[config.mk]
export PLATFORM = ihp-sg13g2
export DESIGN_NAME = pad_stream_tx
export DESIGN_NICKNAME = d
export VERILOG_FILES = /design/src/rtl/pad_stream_tx.sv
export SDC_FILE = /design/constraint.sdc
export NUM_CORES = 1
export LEC_CHECK = 0
export ABC_AREA = 1
export ABC_CLOCK_PERIOD_IN_PS = 1800
export BUFFER_PORTS_ARGS = -buffer_cell sg13g2_buf_2
export CORE_ASPECT_RATIO = 1.75
export CORE_MARGIN = 20
export CORE_UTILIZATION = 52
export CTS_BUF_LIST = sg13g2_buf_8
export CTS_CLUSTER_SIZE = 8
export DETAILED_ROUTE_END_ITERATION = 10
export PLACE_DENSITY = 0.86
export RECOVER_POWER = 100
export SETUP_SLACK_MARGIN = 0.05
export SYNTH_ARGS = -nofsm -noshare
export SYNTH_HDL_FRONTEND = slang
export SYNTH_SLANG_ARGS = --single-unit
[constraint.sdc]
create_clock -name clk -period 1.8 [get_ports clk]
set_input_delay 0.27 -clock clk [delete_from_list [all_inputs] [get_ports clk]]
set_output_delay 0.27 -clock clk [all_outputs]
set_load 0.03 [all_outputs]
[src/rtl/pad_stream_tx.sv]
// Streams total_len words from a source buffer into a PE pad FIFO, preceded by a
// load_start pulse, with optional fixed-length idle gaps between bursts.
module pad_stream_tx #(
  parameter int DATA_WIDTH = 16,
  parameter int ADDR_WIDTH = 10,
  parameter int LEN_WIDTH  = 8
) (
  input  logic                  clk,
  input  logic                  rst,
  input  logic                  start,
  input  logic [ADDR_WIDTH-1:0] base_addr,
  input  logic [LEN_WIDTH-1:0]  total_len,
  input  logic [LEN_WIDTH-1:0]  burst_len,
  input  logic [LEN_WIDTH-1:0]  gap_cycles,
  output logic                  mem_ren,
  output logic [ADDR_WIDTH-1:0] mem_raddr,
  input  logic [DATA_WIDTH-1:0] mem_rdata,
  output logic                  load_start,
  output logic [DATA_WIDTH-1:0] bus_data,
  output logic                  bus_ready,
  input  logic                  pe_ready,
  output logic                  busy,
  output logic                  done,
  output logic [2:0]            dbg_state
);

  // Handshake: a word transfers on a rising edge where bus_ready && pe_ready;
  // while bus_ready is high and pe_ready is low, bus_data and bus_ready hold.

  typedef enum logic [2:0] {S_IDLE, S_START, S_STREAM, S_GAP, S_DONE} state_t;

  localparam logic [LEN_WIDTH-1:0]  LEN_ONE  = 1;
  localparam logic [ADDR_WIDTH-1:0] ADDR_ONE = 1;

  state_t                  state_q, state_d;
  logic [ADDR_WIDTH-1:0]   raddr_q, raddr_d;
  logic [LEN_WIDTH-1:0]    rd_left_q, rd_left_d;
  logic [LEN_WIDTH-1:0]    send_left_q, send_left_d;
  logic [LEN_WIDTH-1:0]    burst_q, burst_d;
  logic [LEN_WIDTH-1:0]    gap_q, gap_d;
  logic [LEN_WIDTH-1:0]    burst_cnt_q, burst_cnt_d;
  logic [LEN_WIDTH-1:0]    gap_cnt_q, gap_cnt_d;
  logic [DATA_WIDTH-1:0]   fifo_q [2];
  logic [DATA_WIDTH-1:0]   fifo_d [2];
  logic                    wr_ptr_q, wr_ptr_d;
  logic                    rd_ptr_q, rd_ptr_d;
  logic [1:0]              count_q, count_d;
  logic                    inflight_q, inflight_d;

  logic       pop;
  logic       active;
  logic       issue;
  logic [2:0] occ;

  always_comb begin
    state_d     = state_q;
    raddr_d     = raddr_q;
    rd_left_d   = rd_left_q;
    send_left_d = send_left_q;
    burst_d     = burst_q;
    gap_d       = gap_q;
    burst_cnt_d = burst_cnt_q;
    gap_cnt_d   = gap_cnt_q;
    fifo_d      = fifo_q;
    wr_ptr_d    = wr_ptr_q;
    rd_ptr_d    = rd_ptr_q;

    bus_ready  = (state_q == S_STREAM) && (count_q != 2'd0);
    bus_data   = fifo_q[rd_ptr_q];
    pop        = bus_ready && pe_ready;
    active     = (state_q == S_START) || (state_q == S_STREAM) || (state_q == S_GAP);
    // Occupancy projected past this cycle's pop, counting the read still in flight.
    occ        = {1'b0, count_q} + {2'b00, inflight_q} - {2'b00, pop};
    issue      = active && (rd_left_q != '0) && (occ < 3'd2);
    mem_ren    = issue;
    mem_raddr  = raddr_q;
    inflight_d = issue;
    load_start = (state_q == S_START);
    done       = (state_q == S_DONE);
    busy       = (state_q != S_IDLE);
    dbg_state  = state_q;

    if (issue) begin
      raddr_d   = raddr_q + ADDR_ONE;
      rd_left_d = rd_left_q - LEN_ONE;
    end
    if (inflight_q) begin
      fifo_d[wr_ptr_q] = mem_rdata;
      wr_ptr_d         = ~wr_ptr_q;
    end
    if (pop) rd_ptr_d = ~rd_ptr_q;
    count_d = count_q + {1'b0, inflight_q} - {1'b0, pop};

    unique case (state_q)
      S_IDLE: begin
        if (start) begin
          raddr_d     = base_addr;
          rd_left_d   = total_len;
          send_left_d = total_len;
          burst_d     = burst_len;
          gap_d       = gap_cycles;
          burst_cnt_d = '0;
          state_d     = S_START;
        end
      end
      S_START: state_d = (send_left_q == '0) ? S_DONE : S_STREAM;
      S_STREAM: begin
        if (pop) begin
          send_left_d = send_left_q - LEN_ONE;
          burst_cnt_d = burst_cnt_q + LEN_ONE;
          if (send_left_q == LEN_ONE) begin
            state_d = S_DONE;
          end else if ((burst_q != '0) && (gap_q != '0) && (burst_cnt_d == burst_q)) begin
            gap_cnt_d = gap_q;
            state_d   = S_GAP;
          end
        end
      end
      S_GAP: begin
        gap_cnt_d = gap_cnt_q - LEN_ONE;
        if (gap_cnt_q == LEN_ONE) begin
          burst_cnt_d = '0;
          state_d     = S_STREAM;
        end
      end
      S_DONE:  state_d = S_IDLE;
      default: state_d = S_IDLE;
    endcase
  end

  always_ff @(posedge clk or negedge rst) begin
    if (!rst) begin
      state_q     <= S_IDLE;
      raddr_q     <= '0;
      rd_left_q   <= '0;
      send_left_q <= '0;
      burst_q     <= '0;
      gap_q       <= '0;
      burst_cnt_q <= '0;
      gap_cnt_q   <= '0;
      fifo_q[0]   <= '0;
      fifo_q[1]   <= '0;
      wr_ptr_q    <= 1'b0;
      rd_ptr_q    <= 1'b0;
      count_q     <= 2'd0;
      inflight_q  <= 1'b0;
    end else begin
      state_q     <= state_d;
      raddr_q     <= raddr_d;
      rd_left_q   <= rd_left_d;
      send_left_q <= send_left_d;
      burst_q     <= burst_d;
      gap_q       <= gap_d;
      burst_cnt_q <= burst_cnt_d;
      gap_cnt_q   <= gap_cnt_d;
      fifo_q[0]   <= fifo_d[0];
      fifo_q[1]   <= fifo_d[1];
      wr_ptr_q    <= wr_ptr_d;
      rd_ptr_q    <= rd_ptr_d;
      count_q     <= count_d;
      inflight_q  <= inflight_d;
    end
  end

endmodule

# [Yosys cells after proc, flatten, opt, wreduce, memory -nomap -nowiden]
# Index checks and enable logic that the tools add are counted.
[op_classes] add_sub_neg=9 multipliers=0 div_mod_pow=0 order_cmp=4 n_eq_ne=13 shift=0 mux=30 n_bitwise=4 reduce_logical=24
[op_table] cell="$mux 8" count=11
[op_table] cell="$mux 16" count=4
[op_table] cell="$bwmux 32" count=1
[op_table] cell="$pmux 8 s2" count=2
[op_table] cell="$mux 10" count=3
[op_table] cell="$pmux 8 s3" count=1
[op_table] cell="$reduce_bool 8->1" count=3
[op_table] cell="$sub 8x1->8 const B" count=3
[op_table] cell="$mux 3" count=6
[op_table] cell="$demux 16 s1" count=1
[op_table] cell="$eq 8x1->1 const B" count=2
[op_table] cell="$pmux 3 s4" count=1
[op_table] cell="$reduce_and 4->1" count=3
[op_table] cell="$add 10x1->10 const B" count=1
[op_table] cell="$add 8x1->8 const B" count=1
[op_table] cell="$eq 8x8->1" count=1
[op_table] cell="$logic_not 8->1" count=1
[op_table] cell="$logic_and 1x1->1" count=7
[op_table] cell="$eq 3x2->1 const B" count=2
[op_table] cell="$ne 2x2->1 const B" count=3
[op_table] cell="$reduce_bool 2->1" count=3
[op_table] cell="$reduce_bool 3->1" count=2
[op_table] cell="$ge 2x2->1 const B" count=2
[op_table] cell="$ne 2x1->1 const B" count=2
[op_table] cell="15 further kinds" count=18
[totals] ff_bits=98 latch_bits=0 ram_bits=0 rom_bits=0 inputBits=54 output_inout_bits=34 elab_cells=98 mem_count=0

# [Logic depth before layout (Yosys ltp)]
[depth] depth_word=9 ltp_mapped=18 depth_no_buf=16

# [Worst setup path after synthesis]
# OpenSTA, ideal clock, no wires.
[synth_timing] path_kind="register to register" start="register state_q[1], in the netlist dbg_state[1]" end="register raddr_q[9], in the netlist mem_raddr[9]" setup_time_ns=0.118 t_arrival_ns=1.869 required_ns=1.682 setup_slack_ns=-0.187 stages_incl_launch_ff=17 path_buffers=2 period_less_slack_ns=1.987 path_cell_list="dfrbpq_1 -> inv_2 -> nor3_2 -> buf_4 -> nand3_1 -> buf_4 -> nand2_1 -> nand3_1 -> nand2_2 -> nand3_1 -> nor3_2 -> nand4_1 -> nor3_2 -> nand3_1 -> nand2b_2 -> nand3_1 -> nand2_1"
[synth_between] elab_chain_cells=9 elab_cells_between_ends=15 cone_classes="1 x add/sub; 1 x order compare; 3 x eq/ne; 3 x mux; 7 x reduce/logical"
[synth_rtl] item="from (decl)" line_no="35" rtl="state_t state_q, state_d;"
[synth_rtl] item="from (signal assigned)" line_no="148" rtl="state_q <= state_d;"
[synth_rtl] item="$eq 3x2->1" line_no="68, 71"
[synth_rtl] item="$logic_and 1x1->1" line_no="68" rtl="bus_ready = (state_q == S_STREAM) && (count_q != 2'd0);"
[synth_rtl] item="$logic_and 1x1->1" line_no="70" rtl="pop = bus_ready && pe_ready;"
[synth_rtl] item="$sub 3x1->3" line_no="73" rtl="occ = {1'b0, count_q} + {2'b00, inflight_q} - {2'b00, pop};"
[synth_rtl] item="$lt 3x2->1" line_no="74" rtl="issue = active && (rd_left_q != '0) && (occ < 3'd2);"
[synth_rtl] item="$logic_and 1x1->1" line_no="74"
[synth_rtl] item="$mux 10" line_no="83" rtl="if (issue) begin"
[synth_rtl] item="$mux 10" line_no="96" rtl="if (start) begin"
[synth_rtl] item="$mux 10 *" line_no="94" rtl="unique case (state_q)"
[synth_rtl] item="net raddr_d[9]" line_no="36" rtl="logic [ADDR_WIDTH-1:0] raddr_q, raddr_d;"
[synth_rtl] item="to (signal assigned)" line_no="149" rtl="raddr_q <= raddr_d;"
[synth_rtl] item="to (decl)" line_no="36"
# Mark *: on every way through the listed nets, which the timed path passes. The rest lies on a longest branch.
# A chain may end at the register's enable or synchronous reset.

# [Worst setup path after layout]
[layout_timing] start="register state_q[0], in the netlist dbg_state[0]" end="register raddr_q[8], in the netlist mem_raddr[8]"
# Same word-level chain as after synthesis.

==> impl_metrics.toml <==
[timing]
hold_violations = 0
fin_crit_sh = 1.00
worstMarginPinSlew_ns = 0.250
setup_viol = 1
holdWs_ns = 0.214
grt_setup_unrepaired = "yes"
maxSlewViolCount = 0
max_freq_mhz = 553
period_needed_ns = 1.81
worst_slack_ns = -0.00736
relSlewSlack = 0.900
drv_fanout = 1
fin_skew_ns = 0.00352

[drt]
route.antenna.remaining_nets = 0
first_iter_violations = 392
detail_route.wl_per_cell_um = 24.4
wl_metal2_mm = 10.0
via_per_inst = 5.98
dr_wl_metal4_mm = 1.23
firstDrtPassIters = 4
vias = 4612
drt_wl_total_mm = 18.8
wl_metal3_mm = 7.53
drc = 0

[min_path]
min_path_cells = 3
hold_path.startpoint = "base_addr[9]"
hold_path_class = "input pin to flop"
worstHoldEndpoint = "mem_raddr[9]"

[floorplan]
die_w_um = 139
rows = 45
io_pins = 88
initial_core_util = 0.532
nWellTaps = 0
fp.dieH_um = 214
die_area_um2 = 29700
design.core.area_um2 = 16800

[worst_setup_path]
worst_r2r_endpoint = "mem_raddr[8]"
rr_worst_depth = 15
critPathLaunch = "dbg_state[0]"
rrSetupSlack_ns = -0.007
cp-start-kind = "flop"
rr_startpoint = "dbg_state[0]"
critPathRequiredTime_ns = 1.90
arrival_ns = 1.91
worstSetupPathType = "flop to flop"
end_kind = "flop"
crit_path_max_fanout = 5

[logic_synthesis]
yosysUniqueCellTypes = 27
avgSynthCellArea_um2 = 15.9
ys_ff_latch = 98
syn-cell-area_um2 = 8950
yosys_most_used_dff = "dfrbpq_1"
synth_cells = 562
synth_fp_nets = 616
synthTopCellsByArea = "dfrbpq_1 (54%), o21ai_1 (7.9%), nand2_1 (6.9%)"
yosysWarnings = 1
seq_area_frac_synth = 0.536
synth_top_area_frac = 0.536
synth_area_leader_cell = "dfrbpq_1"

[clocking]
numClockSinks = 98
root_buffer = "buf_8"
insertion_delay_ns = 0.23
cts_max_level = 4
cts_tree = "done"
clk_path_buf_depth = 2
cts_buffers = 17
clk_pin_slew_worst_paths_ns = 0.03

[finish]
synthToLayoutAreaGrowth_pct = 23.9
fillCellCount = 811
antenna_cells = 0
layout_common_cells = "buf_1 (114), dfrbpq_1 (92), inv_1 (85)"
instances_no_fill = 771
layout_commonest_cell = "buf_1"
drive_gt1_frac = 0.191
fin_nets = 813

[pwr]
p_leak_nw = 432
power.density_nw_per_um2 = 892
power_mw = 9.90
irDropWorstVdd_uv = 9980

[global_routing]
grt_max_degree = 17
antenna_found_initial = 0
grt_pass1_vias = 4405
grtUsageTotal = 0.0855
grt-ovfl-total = 0
grt_pass1_wl_mm = 28.7

[flow_run]
maxCapViolations = 0

[placement]
dp.cells = 684
routabilityCongestion = 0.580
pre_cts_slack_ns = -0.0534
place_hpwl_mm = 14.1
io_buffers = 87

[outcome]
violations = "fanout limit, setup timing"
status = "finished with violations"
-- report_power, final --
| group | internal [mW] | switching, mW |
|---|---|---|
| Sequential | 4.39 | 0.453 |
| Clock | 0.712 | 0.549 |
| Combinational | 1.62 | 2.18 |
| Total | 6.72 | 3.18 |
-- through the flow --
stage | util | TNS, ns | cell area, um2
global route | 0.660 | -0.942 | 11100
CTS | 0.640 | 0 | 10800
global placement | 0.595 | 0 | 10000
floorplan | - | -0.230 | 8970
finish | 0.660 | -0.00736 | 11100
detailed placement | 0.595 | -0.187 | 10000
-- worst max-delay path by stage --
stage,endpoint,slack (ns)
after global placement,mem_raddr[9],0.06
after global routing,mem_raddr[8],-0.17
after CTS,mem_raddr[9],0.05
final,mem_raddr[8],-0.007
after floorplan,mem_raddr[9],-0.11
after detailed placement,mem_raddr[9],-0.05
-- per-layer routing --
layer	vias to the layer above	GRT usage	share of wire
Metal1	2337	-	-
Metal5	-	0	0
Metal3	187	0.117	0.40
Metal2	2088	0.233	0.53
Metal4	0	0.00839	0.065
-- layout make-up --
class | instances | area, um2 | share of cell area
clock buffers | 17 | 401 | 0.0361
clock inverters | 14 | 76.2 | 0.00687
inverters | 76 | 430 | 0.0388
multi-input cells | 365 | 3630 | 0.328
flip-flops and latches | 98 | 4810 | 0.434
repair buffers | 201 | 1740 | 0.157
-- cell usage after synthesis, types with 3 or more instances --
library cell,n
a21o_1,7
a21oi_1,23
a22oi_1,13
and2_1,3
buf_1,21
dfrbpq_1,98
inv_1,74
mux2_1,25
nand2_1,85
nand2_2,5
nand2b_1,6
nand3_1,10
nand4_1,9
nor2_1,53
nor3_1,10
nor3_2,5
nor4_1,3
o21ai_1,78
xnor2_1,16
xor2_1,7
-- flip-flops by register name, summed over array words and instances (netlist names) --
name,count
dbg_state,3
count_q,2
rd_ptr_q,1
burst_q,8
send_left_q,8
burst_cnt_q,8
fifo_q,32
wr_ptr_q,1
gap_cnt_q,8
mem_raddr,10
inflight_q,1
gap_q,8
rd_left_q,8
-- worst max-delay path, stage by stage, from the launching register on --
cell and delay [ns]:
dfrbpq_2 0.21, nor2_2 0.09, nand2_2 0.08, nor3_2 0.12, nand2_2 0.08, xnor2_1 0.13
nand2_2 0.05, nand3_1 0.14, nor3_2 0.12, nand4_1 0.17, nor3_2 0.17, buf_1 0.10
nand2_1 0.05, nand2b_1 0.04, nand3_1 0.08, o21ai_1 0.05
-- cell families (layout without fill, tap and decap cells) --
kind of cell,Yosys count,after routing,share of synthesized area
mux,25,25,0.0507
buf+inv,99,308,0.0669
compound gates,123,123,0.131
flops,98,98,0.536
simple gates,194,194,0.178
xor+xnor,23,23,0.0373
-- what timing repair did --
item                       4_1_cts  5_1_grt
setup buffers                   36       25
pin swaps                       11       21
setup endpoints to repair       18       24
hold buffers                     0        0
resized for setup                7       37
No activity file was read; power rests on OpenSTA's default activity.
